[src/rtl/fetch_pkg.sv]
// Shared types and constants for the instruction fetch stage.
package fetch_pkg;

  typedef enum logic [1:0] {
    REQ   = 2'd0,
    WAIT  = 2'd1,
    DRAIN = 2'd2
  } fetch_state_e;

  localparam int          INSTR_BYTES = 4;
  localparam logic [31:0] RESET_PC    = 32'h0000_0000;

  localparam logic [1:0]  QUEUE_DEPTH = 2'd2;

endpackage

[src/rtl/fetch_queue.sv]
// Two-entry FIFO of {pc, instr} pairs; entry 0 is always the head.
module fetch_queue
  import fetch_pkg::*;
#(
  parameter int width = 32
) (
  input  logic             clk,
  input  logic             rst,
  input  logic             i_push,
  input  logic [width-1:0] i_push_pc,
  input  logic [width-1:0] i_push_instr,
  input  logic             i_pop,
  input  logic             i_flush,
  output logic [1:0]       o_count,
  output logic             o_head_valid,
  output logic [width-1:0] o_head_pc,
  output logic [width-1:0] o_head_instr
);

  logic [width-1:0] r_pc0;
  logic [width-1:0] r_instr0;
  logic [width-1:0] r_pc1;
  logic [width-1:0] r_instr1;
  logic [1:0]       r_count;

  logic w_doPop;
  logic w_doPush;

  assign w_doPop  = i_pop && (r_count != 2'd0);
  assign w_doPush = i_push && ((r_count != QUEUE_DEPTH) || w_doPop);

  // Flush only clears the occupancy; stale data is invisible once count is 0.
  always_ff @(posedge clk) begin
    if (rst) begin
      r_pc0    <= '0;
      r_instr0 <= '0;
      r_pc1    <= '0;
      r_instr1 <= '0;
      r_count  <= 2'd0;
    end else if (i_flush) begin
      r_count <= 2'd0;
    end else begin
      case ({w_doPush, w_doPop})
        2'b10: begin
          if (r_count == 2'd0) begin
            r_pc0    <= i_push_pc;
            r_instr0 <= i_push_instr;
          end else begin
            r_pc1    <= i_push_pc;
            r_instr1 <= i_push_instr;
          end
          r_count <= r_count + 2'd1;
        end
        2'b01: begin
          r_pc0    <= r_pc1;
          r_instr0 <= r_instr1;
          r_count  <= r_count - 2'd1;
        end
        2'b11: begin
          if (r_count == 2'd1) begin
            r_pc0    <= i_push_pc;
            r_instr0 <= i_push_instr;
          end else begin
            r_pc0    <= r_pc1;
            r_instr0 <= r_instr1;
            r_pc1    <= i_push_pc;
            r_instr1 <= i_push_instr;
          end
        end
        default: begin
          r_count <= r_count;
        end
      endcase
    end
  end

  assign o_count      = r_count;
  assign o_head_valid = (r_count != 2'd0);
  assign o_head_pc    = r_pc0;
  assign o_head_instr = r_instr0;

endmodule

[src/rtl/instr_fetch.sv]
// Fetch stage: one outstanding imem read, redirect handling and the next-PC mux,
// feeding a two-entry queue toward decode.
module instr_fetch
  import fetch_pkg::*;
#(
  parameter int width = 32
) (
  input  logic             clk,
  input  logic             rst,
  input  logic [width-1:0] pc,
  output logic [width-1:0] pc_next,
  input  logic             redirect_valid,
  input  logic [width-1:0] redirect_pc,
  output logic             imem_req_valid,
  input  logic             imem_req_ready,
  output logic [width-1:0] imem_addr,
  input  logic             imem_resp_valid,
  input  logic [width-1:0] imem_resp_data,
  output logic             out_valid,
  input  logic             out_ready,
  output logic [width-1:0] out_instr,
  output logic [width-1:0] out_pc
);

  fetch_state_e     r_state;
  logic [width-1:0] r_reqPc;

  logic [1:0]       w_count;
  logic             w_reqValid;
  logic             w_handshake;
  logic             w_push;

  assign w_reqValid  = !rst && (r_state == REQ) && (w_count < QUEUE_DEPTH) && !redirect_valid;
  assign w_handshake = w_reqValid && imem_req_ready;
  assign w_push      = (r_state == WAIT) && imem_resp_valid && !redirect_valid;

  always_comb begin
    pc_next = pc;
    if (rst) begin
      pc_next = width'(RESET_PC);
    end else if (redirect_valid) begin
      pc_next = redirect_pc;
    end else if (w_handshake) begin
      pc_next = pc + width'(INSTR_BYTES);
    end
  end

  // A redirect with a request in flight parks in DRAIN so the stale reply is eaten.
  always_ff @(posedge clk) begin
    if (rst) begin
      r_state <= REQ;
      r_reqPc <= '0;
    end else begin
      case (r_state)
        REQ: begin
          if (w_handshake) begin
            r_state <= WAIT;
            r_reqPc <= pc;
          end
        end
        WAIT: begin
          if (imem_resp_valid) begin
            r_state <= REQ;
          end else if (redirect_valid) begin
            r_state <= DRAIN;
          end
        end
        DRAIN: begin
          if (imem_resp_valid) begin
            r_state <= REQ;
          end
        end
        default: begin
          r_state <= REQ;
        end
      endcase
    end
  end

  fetch_queue #(
    .width(width)
  ) u_queue (
    .clk          (clk),
    .rst          (rst),
    .i_push       (w_push),
    .i_push_pc    (r_reqPc),
    .i_push_instr (imem_resp_data),
    .i_pop        (out_ready),
    .i_flush      (redirect_valid),
    .o_count      (w_count),
    .o_head_valid (out_valid),
    .o_head_pc    (out_pc),
    .o_head_instr (out_instr)
  );

  assign imem_req_valid = w_reqValid;
  assign imem_addr      = pc;

endmodule
[config.mk]
export PLATFORM = asap7
export DESIGN_NAME = instr_fetch
export DESIGN_NICKNAME = d
export VERILOG_FILES = /design/src/rtl/fetch_pkg.sv /design/src/rtl/fetch_queue.sv /design/src/rtl/instr_fetch.sv
export SDC_FILE = /design/constraint.sdc
export NUM_CORES = 1
export LEC_CHECK = 0
export CORE_MARGIN = 1
export CORE_UTILIZATION = 50
export CORNER = TC
export DETAILED_ROUTE_END_ITERATION = 16
export DONT_BUFFER_PORTS = 1
export GPL_ROUTABILITY_DRIVEN = 0
export PLACE_DENSITY = 0.68
export SYNTH_ARGS = -nofsm -noshare
export SYNTH_HDL_FRONTEND = slang
export SYNTH_SLANG_ARGS = --single-unit
[constraint.sdc]
# times in ps, capacitances in fF
create_clock -name clk -period 400 [get_ports clk]
set_input_delay 60 -clock clk [delete_from_list [all_inputs] [get_ports clk]]
set_output_delay 60 -clock clk [all_outputs]
set_load 1 [all_outputs]
* Yosys cells after proc, flatten, opt, wreduce, memory -nomap -nowiden
Cells that the tools add are included.
** Storage, ports and cells
- Register bits :: 164
- Bits in latches :: 0
- Memory bits (writable) :: 0
- Memory bits (read-only) :: 0
- Input port bits :: 102
- Logic and storage cells :: 68
- Memories :: 0
** Cells by class
- Add/sub/neg operators :: 3
- $mul :: 0
- Divide/modulo/power cells :: 0
- Order comparisons :: 1
- Eq/ne operators :: 13
- Shifts and indexed selects :: 0
- Muxes and demuxes :: 21
- Bitwise logic cells :: 1
- Reductions and logical operators :: 22
** Operators by type and width (count)
- 2-to-1 mux 32 bit :: 11
- case mux 32 bit (3 select lines) :: 2
- case mux 32 bit (2 select lines) :: 2
- adder 32 x 3 -> 32 bit (second input constant) :: 1
- != test 2 bit (second input constant) :: 5
- logical AND 1 bit :: 8
- 2-to-1 mux 2 bit :: 4
- equality test 2 x 1 -> 1 bit (second input constant) :: 3
- equality test 2 bit (second input constant) :: 3
- case mux 2 bit (3 select lines) :: 1
- AND reduction 3 bit :: 2
- nonzero test 2 bit :: 3
- logical NOT 2 bit :: 2
- case mux 2 bit (2 select lines) :: 1
- AND reduction 4 bit :: 1
- != test 3 bit (second input constant) :: 1
- nonzero test 3 bit :: 1
- adder 2 x 1 -> 2 bit (second input constant) :: 1
- logical NOT 1 bit :: 2
- < comparator 2 bit (second input constant) :: 1
- != test 2 x 1 -> 1 bit (second input constant) :: 1
- AND reduction 2 bit :: 1
- OR reduction 2 bit :: 1
- subtractor 2 x 1 -> 2 bit (second input constant) :: 1
- 2 further kinds :: 2

* Longest topological paths before layout
Gate-level depths: netlist of run 1.
- Word-level depth :: 8
- Gate-level depth with buffers :: 8

* Hierarchy
A second synthesis of run 1 with hierarchy kept.
** Second synthesis, totals
- Cells, all modules :: 1125
- Area, all modules :: 141.091 sq um
** Modules (own cells, without submodules)
- fetch_queue :: instances 1, cells an instance 753, area an instance 98.109 sq um
- instr_fetch :: instances 1, cells an instance 372, area an instance 42.982 sq um

* Worst setup path after synthesis of run 1
Ideal clock, no wire load.
- Path kind :: reg-to-output
- Start :: register u_queue.r_count[1] (netlist: u_queue.o_count[1])
- End :: output port pc_next[29]
- Arrival :: 257.6 ps
- Slack :: 82.4 ps
- Stages on the path, launching flop included :: 8
- Buffers on the path :: 2
- Cells stage by stage :: DFFHQNx1 -> BUFx6f -> AND3x4 -> AND3x1 -> BUFx6f -> AND5x2 -> AND5x1 -> OR3x2
** Between the ends
- Cells in the longest elaborated chain, start to end :: 7
** RTL lines
- start: declaration :: RTL line fetch_queue.sv:24 : logic [1:0] r_count;
- start signal: assignment :: RTL line fetch_queue.sv:52 : r_count <= r_count + 2'd1;
- start signal: assignment :: RTL line fetch_queue.sv:57 : r_count <= r_count - 2'd1;
- start signal: assignment :: RTL line fetch_queue.sv:71 : r_count <= r_count;
- < comparator 2 bit :: RTL line instr_fetch.sv:33 : assign w_reqValid = !rst && (r_state == REQ) && (w_count < QUEUE_DEPTH) && !redirect_valid;
- logical AND 1 bit (2 in a row) :: RTL line instr_fetch.sv:33
- logical AND 1 bit :: RTL line instr_fetch.sv:34 : assign w_handshake = w_reqValid && imem_req_ready;
- 2-to-1 mux 32 bit :: RTL line instr_fetch.sv:43 : end else if (w_handshake) begin
- 2-to-1 mux 32 bit :: RTL line instr_fetch.sv:41 : end else if (redirect_valid) begin
- 2-to-1 mux 32 bit :: RTL line instr_fetch.sv:39 : if (rst) begin
- end: declaration :: RTL line instr_fetch.sv:11 : output logic [width-1:0] pc_next,
Every way passes these cells.

* Worst setup path after layout of run 1
- Start :: register r_state[1]
- End :: output port pc_next[7]
** Between the ends
- Cells in the longest elaborated chain, start to end :: 8
** RTL lines
- start: declaration :: RTL line instr_fetch.sv:25 : fetch_state_e r_state;
- start signal: assignment :: RTL line instr_fetch.sv:51 : r_state <= REQ;
- start signal: assignment :: RTL line instr_fetch.sv:57 : r_state <= WAIT;
- start signal: assignment :: RTL line instr_fetch.sv:63 : r_state <= REQ;
- logical NOT 2 bit :: RTL line instr_fetch.sv:33
- logical AND 1 bit (3 in a row) :: RTL line instr_fetch.sv:33
- logical AND 1 bit :: RTL line instr_fetch.sv:34
- 2-to-1 mux 32 bit :: RTL line instr_fetch.sv:43
- 2-to-1 mux 32 bit :: RTL line instr_fetch.sv:41
- 2-to-1 mux 32 bit :: RTL line instr_fetch.sv:39
Every way passes these cells.

==> results.yml, run 1 <==
outcome:
  status: "complete, no violations"
clock_tree:
  cts.htree.levels: 4
  insertion_delay_ps: 86
  cts_buffers: 17
  cts.sinks: 164
  cts_buffer_depth: 2
  tritoncts: "built"
  path_clk_slew_ps: 16
  cts_root_buffer: "BUFx4"
flow_run:
  drv_cap: 0
yosys:
  synthArstFlopShare_pct: 0
  syn-num-nets: 1050
  synth_flop_cell: "DFFHQNx1"
  syn_area_um2: 120
  synth_area_leaders: "DFFHQNx1, NAND2x1, OA211x2, AO32x1, BUFx2"
  synth_seq_cells: 164
  synth_most_common_cell: "NAND2x1"
  yosysTopAreaCellShare_pct: 39.7
  synth_commonest_cells: "NAND2x1, DFFHQNx1, INVx1"
  synth_cell_types: 37
  seq_area_frac_synth_pct: 39.7
  ys_warn_count: 1
  syn_area_per_cell_um2: 0.127
  synthCells: 948
  synth_area_leader_cell: "DFFHQNx1"
route:
  vias: 8399
  wl_per_cell_um: 2.35
  drtPass1Iterations: 3
  drc: 0
  routed-wl-m4_um: 410
  ant_nets: 0
  wl_m3_um: 1110
  first_iter_violations: 251
  drt_wl_total_um: 2590
  viasPerCell: 7.64
  wl_m2_um: 980
layout:
  design_area_um2: 132
  synthToLayoutAreaGrowth_pct: 9.79
  nets: 1074
  fillCellCount: 1157
  finalNonFillerCells: 1099
  layout-drive-gt1-share_pct: 38.2
  antenna_cells: 0
die:
  die_width_um: 17.5
  ios: 232
  rows: 57
  start_util_pct: 50.6
  die_area_um2: 307
  core_area_um2: 238
  die_h_um: 17.5
placement:
  dpl_cell_area_um2: 118
  placed_cells: 976
  numPortBuffers: 0
  dp_hpwl_um: 1660
critical_path:
  crit_start: "r_state[1]$_SDFFE_PP0P_"
  required_ps: 340
  reg2reg_from: "r_state[1]$_SDFFE_PP0P_"
  worstSetupPathType: "flop to output pin"
  critPathArrivalTime_ps: 330
  cp-end-kind: "output pin"
  cp-start-kind: "flop"
  crit_fanout: 7
power_and_ir_drop:
  p_leak_nw: 124
  design_power_total_mw: 1.12
  ir_drop_uv: 4410
  p_per_area_nw_per_um2: 8510
global_routing:
  grt_usage_pct: 9.79
  grt-ovfl-total: 0
  first_global_vias: 7146
  grt_pass1_wl_um: 3860
  grt_max_degree: 97
sta:
  relSlewSlack_pct: 39.3
  min_period_ps: 390
  finalMaxSlewViolations: 0
  fin_skew_ps: 5.84
  finalSetupViolCount: 0
  fin_setup_tns_ps: 0
  fmax_mhz: 2560
  finalHoldViolations: 0
  tightest_slew_ps: 194
  fin_crit_sh_pct: 97.5
  rsz0062_at_grt: "no"
worst_hold_path:
  hold_path_class: "input port to flop"
  holdCritStartpoint: "rst"
==> state kept, by name, indices dropped and copies added (netlist names) <==
signal / cells
r_reqPc: 32
r_state: 2
u_queue.o_count: 2
u_queue.o_head_instr: 32
u_queue.o_head_pc: 32
u_queue.r_instr1: 32
u_queue.r_pc1: 32
==> path summary, 6_finish.rpt <==
path	end	slack (ps)	cells past startpoint
setup / recovery	pc_next[7]	10	5
setup reg to reg	u_queue.r_pc1[9]$_SDFFE_PP0P_	49	7
hold reg to reg	u_queue.o_head_pc[3]$_SDFFE_PP0P_	66	2
hold / removal	r_state[0]$_SDFFE_PP0P_	5	3
==> metrics by stage <==
| step | worst slack (ps) | util [%] | hold WS [ps] |
|---|---|---|---|
| after detailed placement | 41.7 | 49.4 | 57.4 |
| after CTS | -0.105 | 54.4 | 0.473 |
| after global routing | 0.0848 | 55.6 | 0.0222 |
| after global placement | 41.0 | 49.4 | 56.9 |
| after floorplan | 82.4 | - | 55.7 |
| final | 9.82 | 55.6 | 4.76 |
==> routing by layer <==
metal	GRT usage, %	share of wire (%)
M7	0	0
M3	17.2	43
M5	2.63	3.4
M2	23.1	38
M6	0	0
M4	5.54	16
==> layout make-up <==
class / instances / area [um2] / share of cell area (%)
clock buffers: 26 / 6.15 / 4.66
clock inverters: 6 / 1.27 / 0.960
inverters: 109 / 4.80 / 3.63
multi-input cells: 571 / 60.0 / 45.4
flip-flops and latches: 164 / 47.8 / 36.2
well taps: 114 / 3.32 / 2.52
repair buffers: 109 / 8.76 / 6.63
==> cell families after synthesis <==
kind of cell / count (synthesis) / share of synthesized area (%)
flip-flops: 164 / 39.7
XOR/XNOR: 25 / 3.40
AND/OR/NAND/NOR: 331 / 25.3
buffers and inverters: 214 / 10.8
AO/OA/AOI/OAI: 214 / 20.8
==> repair_timing <==
action,4_1_cts,5_1_grt
endpoints found under the setup margin,22,13
hold buffers,55,30
hold endpoints to repair,53,33
resized for setup,2,4
setup buffers,3,2
pin swaps,1,3
gates cloned,0,1
==> cells in the final DEF (no fill, tap or decap), types with 2 or more instances in the layout <==
cell type and count:
AND2x2 22, AND3x1 14, AND3x4 3, AND4x1 20, AND5x1 11, AND5x2 3, AO21x1 8, AO221x1 2
AO22x1 2, AO22x2 6, AO32x1 65, AOI211x1 3, AOI21x1 2, BUFx10 19, BUFx2 86, BUFx24 5
BUFx3 17, BUFx6f 6, CKINVDCx5p33 3, DFFHQNx1 164, INVx1 107, INVx2 2, INVx6 2, NAND2x1 189
NOR2x1 7, OA211x2 105, OA21x2 18, OAI21x1 2, OR2x2 52, OR3x1 3, OR3x2 2, OR4x1 2
XNOR2x2 6, XOR2x1 6, XOR2x2 13
==> worst max-delay path, cell delays in order (launching register included) <==
cell and delay [ps]:
DFFHQNx1 61, AND3x4 38, AND5x1 50, AND4x1 41, XOR2x2 30, OA21x2 25
==> power breakdown <==
group | internal, mW | switching, mW | leakage (nW)
Clock | 0.336 | 0.200 | 10.2
Sequential | 0.496 | 0.00656 | 36.0
Combinational | 0.0474 | 0.0379 | 77.7
No activity file was read; power rests on OpenSTA's default activity.
==> run 2, diff against run 1 <==
--- a/config.mk
+++ b/config.mk
@@ -5,6 +5,7 @@
 export SDC_FILE = /design/constraint.sdc
 export NUM_CORES = 1
 export LEC_CHECK = 0
+export ABC_CLOCK_PERIOD_IN_PS = 425
 export CORE_MARGIN = 1
 export CORE_UTILIZATION = 50
 export CORNER = TC
==> constraint.sdc (replaced) <==
# times in ps, capacitances in fF
create_clock -name clk -period 425 [get_ports clk]
set_input_delay 63.75 -clock clk [delete_from_list [all_inputs] [get_ports clk]]
set_output_delay 63.75 -clock clk [all_outputs]
set_load 1 [all_outputs]
==> results.yml, run 2 (synthesis results as in run 1) <==
global_routing:
  first_global_vias: 7315
  grt-ovfl-total: 0
  grt_pass1_wl_um: 3930
  grt_max_degree: 69
  grt_usage_pct: 9.96
power_and_ir_drop:
  pwr-share-comb_pct: 7.7
  p_per_area_nw_per_um2: 7560
  p_clk_share_pct: 43.7
  ir_drop_uv: 4370
  design_power_total_mw: 0.974
  p_leak_nw: 118
  swShare_pct: 24.3
  p_switching_mw: 0.237
  cell_internal_pwr_mw: 0.737
  seqPwrFrac_pct: 48.6
route:
  ant_nets: 0
  drt_wl_total_um: 2590
  drc: 0
  wl_per_cell_um: 2.43
  viasPerCell: 7.87
  vias: 8380
  first_iter_violations: 201
  drtPass1Iterations: 4
layout:
  design_area_um2: 129
  layout_common_cells: "NAND2x1, DFFHQNx1, INVx1, OA211x2, AO32x1"
  layout-drive-gt1-share_pct: 36.0
  fin_util_pct: 54.2
  nets: 1041
  antenna_cells: 0
  multiInputGateArea_um2: 60.0
  fillCellCount: 1184
  regArea_um2: 47.8
  synthToLayoutAreaGrowth_pct: 7.00
  final_common_cell: "NAND2x1"
critical_path:
  cp-start-kind: "flop"
  cp-end-kind: "output pin"
  critPathArrivalTime_ps: 344
  worst_path_largest_cell_delay_ps: 68
  slowest_stage: "DFFHQNx1"
  crit_fanout: 7
  reg2reg_slack_ps: 83
  required_ps: 361
  worstSetupPathType: "flop to output pin"
  path_cells: "AND3x4 -> AND5x1 -> AND4x1 -> XOR2x2 -> OA21x2"
placement:
  numPortBuffers: 0
  dpl_cell_area_um2: 117
  dp_hpwl_um: 1680
sta:
  fin_skew_ps: 5.71
  tightest_slew_ps: 195
  fin_crit_sh_pct: 95.9
  finalSetupViolCount: 0
  finalMaxSlewViolations: 0
  rsz0062_at_grt: "no"
  fmax_mhz: 2450
  finalHoldViolations: 0
  min_period_ps: 408
  fin_setup_tns_ps: 0
  relSlewSlack_pct: 39.0
die:
  rows: 57
  start_util_pct: 50.6
  die_h_um: 17.5
  die_width_um: 17.5
  die_area_um2: 307
  ios: 232
  core_area_um2: 238
clock_tree:
  cts_root_buffer: "BUFx4"
  cts.htree.levels: 4
  tritoncts: "built"
  path_clk_slew_ps: 18
  insertion_delay_ps: 85
  cts.sinks: 164
  cts_buffers: 17
  cts_buffer_depth: 2
outcome:
  status: "complete, no violations"
flow_run:
  drv_cap: 0
worst_hold_path:
  hold_path_class: "input port to flop"
## run 2: changes by cell type in the layout (fill, tap and decap cells not counted), sizes merged
cell	before	now
BUF	135	95
CKINVDC	3	6
INV	112	115
## run 2: cell type report
| class | instances | share of cell area (%) |
|---|---|---|
| Multi-Input combinational cell | 571 | 46.6 |
| Sequential cell | 164 | 37.1 |
| Timing Repair Buffer | 76 | 4.72 |
| Inverter | 109 | 3.72 |
| Clock buffer | 19 | 3.29 |
| Tap cell | 114 | 2.58 |
| Clock inverter | 12 | 1.95 |
## run 2: worst paths after layout
| check | start | cells after the start | endpoint |
|---|---|---|---|
| max reg2reg | r_state[1]$_SDFFE_PP0P_ | 6 | u_queue.r_instr1[22]$_SDFFE_PP0P_ |
| max | r_state[0]$_SDFFE_PP0P_ | 5 | pc_next[7] |
| min | out_ready | 3 | u_queue.o_count[1]$_SDFFE_PP0P_ |
| min reg2reg | u_queue.o_head_instr[24]$_SDFFE_PP0P_ | 2 | u_queue.o_head_instr[24]$_SDFFE_PP0P_ |
## run 2: through the flow
stage / instances / worst slack (ps) / hold WS (ps)
2_1_floorplan: 948 / 102 / 59.4
3_3_place_gp: 973 / 56.9 / 60.4
3_5_place_dp: 973 / 54.6 / 60.9
4_1_cts: 1059 / 1.29 / 3.42
5_1_grt: 1065 / 6.47 / 2.38
6_report: 1065 / 17.4 / 6.31
## run 2: power by group through the flow
stage	Clock (mW)	Combinational, mW	Sequential, mW
final	0.426	0.0749	0.473
after global routing	0.445	0.0783	0.472
after CTS	0.431	0.0739	0.473
after detailed placement	0	0.0640	0.489
after global placement	0	0.0638	0.489
after floorplan	0	0.0672	0.488
## run 2: worst max-delay path: cells and delay by family (launching register included)
family | cells | cell delay, ps
and+or+nand+nor | 3 | 134
DFF | 1 | 68
xor gates and xnor gates | 1 | 31
AOI/OAI and AO/OA | 1 | 25
## run 2: repair_timing
action | in CTS | in global routing
endpoints found under the setup margin | 23 | 4
hold endpoints to repair | 53 | 0
gates cloned | 0 | 1
hold buffers | 55 | 0
pin swaps | 0 | 3
gates resized for setup | 3 | 1
setup buffers | 0 | 5
## run 2: metal layers
metal  global-route usage, %  wire [um]  part of all wire (%)
M7                         0          0                     0
M6                         0          0                     0
M5                      2.79        108                   4.2
M4                      5.89        432                    17
M3                      17.1       1080                    41
M2                      23.7        976                    38
==> run 3, diff against run 2 <==
--- a/config.mk
+++ b/config.mk
@@ -6,6 +6,7 @@
 export NUM_CORES = 1
 export LEC_CHECK = 0
 export ABC_CLOCK_PERIOD_IN_PS = 425
+export CORE_ASPECT_RATIO = 1.1
 export CORE_MARGIN = 1
 export CORE_UTILIZATION = 50
 export CORNER = TC
==> results.yml, run 3 (synthesis results as in run 1) <==
placement:
  numPortBuffers: 0
  place_ws_ps: 55.6
  dp_hpwl_um: 1620
route:
  drtPass1Iterations: 6
  wl_m3_um: 1080
  viasPerCell: 7.64
  drc: 0
  wl_per_cell_um: 2.37
  ant_nets: 0
  drt_wl_total_um: 2510
  routed-wl-m4_um: 372
  vias: 8109
  wl_m2_um: 936
  first_iter_violations: 286
layout:
  layout-drive-gt1-share_pct: 35.6
  regArea_um2: 47.8
  fin_util_pct: 54.9
  antenna_cells: 0
  layout_common_cells: "NAND2x1, DFFHQNx1, INVx1, OA211x2, AO32x1"
  synthToLayoutAreaGrowth_pct: 7.11
  fillCellCount: 1216
  nets: 1033
  final_common_cell: "NAND2x1"
  multiInputGateArea_um2: 59.9
critical_path:
  reg2reg_from: "r_state[1]$_SDFFE_PP0P_"
  required_ps: 361
  cp_num_buf_inv: 0
  crit_cells: 5
  worstSetupPathType: "flop to output pin"
  crit_fanout: 16
  r2r_cells: 6
  critPathArrivalTime_ps: 348
  cp-start-kind: "flop"
  reg2reg_slack_ps: 80
  cpMostUsedCell: "AND3x4"
  crit_start: "r_state[0]$_SDFFE_PP0P_"
  timing.rr.end: "u_queue.r_instr1[4]$_SDFFE_PP0P_"
  path_cells: "AND3x4 -> AND3x4 -> AND5x2 -> AND5x1 -> OR3x2"
  cp-end-kind: "output pin"
  slowest_stage: "DFFHQNx1"
  crit_end: "pc_next[30]"
  worst_path_largest_cell_delay_ps: 66
  cp_top_family: "simple AND/OR/NAND/NOR gates"
die:
  die_area_um2: 307
  start_util_pct: 51.3
  core_area_um2: 235
  ios: 232
  rows: 59
  die_width_um: 16.8
  die_h_um: 18.3
outcome:
  status: "complete, no violations"
sta:
  fin_skew_ps: 6.12
  fin_setup_tns_ps: 0
  finalHoldViolations: 0
  tightest_slew_ps: 194
  fmax_mhz: 2430
  finalSetupViolCount: 0
  finalMaxSlewViolations: 0
  relSlewSlack_pct: 39.4
  rsz0062_at_grt: "no"
  min_period_ps: 411
  final.setup.worst_slack_ps: 13.7
  fin_crit_sh_pct: 96.8
global_routing:
  grt_max_degree: 97
  grt_usage_pct: 9.75
  grt_pass1_wl_um: 3910
  first_global_vias: 7363
  grt-ovfl-total: 0
worst_hold_path:
  hold_path_class: "input port to flop"
clock_tree:
  cts.htree.levels: 4
  insertion_delay_ps: 85
  path_clk_slew_ps: 18
  cts_buffers: 17
  cts.sinks: 164
  cts_root_buffer: "BUFx4"
  tritoncts: "built"
  cts_buffer_depth: 2
power_and_ir_drop:
  ir_drop_uv: 3070
  p_leak_nw: 119
  design_power_total_mw: 1.02
  p_per_area_nw_per_um2: 7900
flow_run:
  drv_cap: 0
## run 3: timing repair
| item | CTS | global route |
|---|---|---|
| endpoints found under the setup margin | 22 | 10 |
| setup buffers | 0 | 2 |
| hold buffers | 55 | 0 |
| resized for setup | 3 | 1 |
| hold endpoints to repair | 53 | 0 |
## run 3: stage by stage
stage	instance area, um2	cells	hold slack (ps)
2_1_floorplan	120	948	59.4
3_3_place_gp	117	973	60.8
3_5_place_dp	117	973	60.9
4_1_cts	129	1060	2.65
5_1_grt	129	1062	1.62
6_report	129	1062	5.51
## run 3: worst register-to-register path: stages, from the launching register on
cell and delay (ps):
DFFHQNx1 65, INVx1 21, OR4x1 67, OR2x2 37, BUFx10 35, NAND2x1 74, OA211x2 31
## run 3: cell type report
| class | instances | share of cell area [%] |
|---|---|---|
| clock buffers | 23 | 4.04 |
| repair buffers | 69 | 4.38 |
| well taps | 118 | 2.67 |
| inverters | 109 | 3.72 |
| multi-input cells | 570 | 46.5 |
| clock inverters | 9 | 1.62 |
| flip-flops and latches | 164 | 37.1 |
## run 3: report_power, final
| part | total, mW | switching [mW] | internal, mW |
|---|---|---|---|
| clock | 0.471 | 0.197 | 0.274 |
| combinational | 0.0742 | 0.0337 | 0.0405 |
| sequential | 0.473 | 0.00620 | 0.467 |
| total | 1.02 | 0.237 | 0.781 |
## run 3: layer usage
| layer | vias to the layer above | global-route usage, % | share of wire, % |
|---|---|---|---|
| M4 | 136 | 5.39 | 15 |
| M7 | - | 0 | 0 |
| M3 | 572 | 17.2 | 43 |
| M6 | 0 | 0 | 0 |
| M1 | 3172 | - | - |
| M2 | 4225 | 22.2 | 37 |
| M5 | 4 | 3.52 | 4.8 |
## run 3: how the worst min path moves through the flow
stage	from	to	slack, ps	cells past startpoint
6_report	out_ready	u_queue.o_count[1]$_SDFFE_PP0P_	6	3
5_1_grt	imem_resp_data[7]	u_queue.o_head_instr[7]$_SDFFE_PP0P_	2	2
4_1_cts	out_ready	u_queue.o_count[1]$_SDFFE_PP0P_	3	3
3_5_place_dp	rst	r_state[0]$_SDFFE_PP0P_	61	1
3_3_place_gp	rst	r_state[0]$_SDFFE_PP0P_	61	1
2_1_floorplan	rst	r_state[0]$_SDFFE_PP0P_	59	1
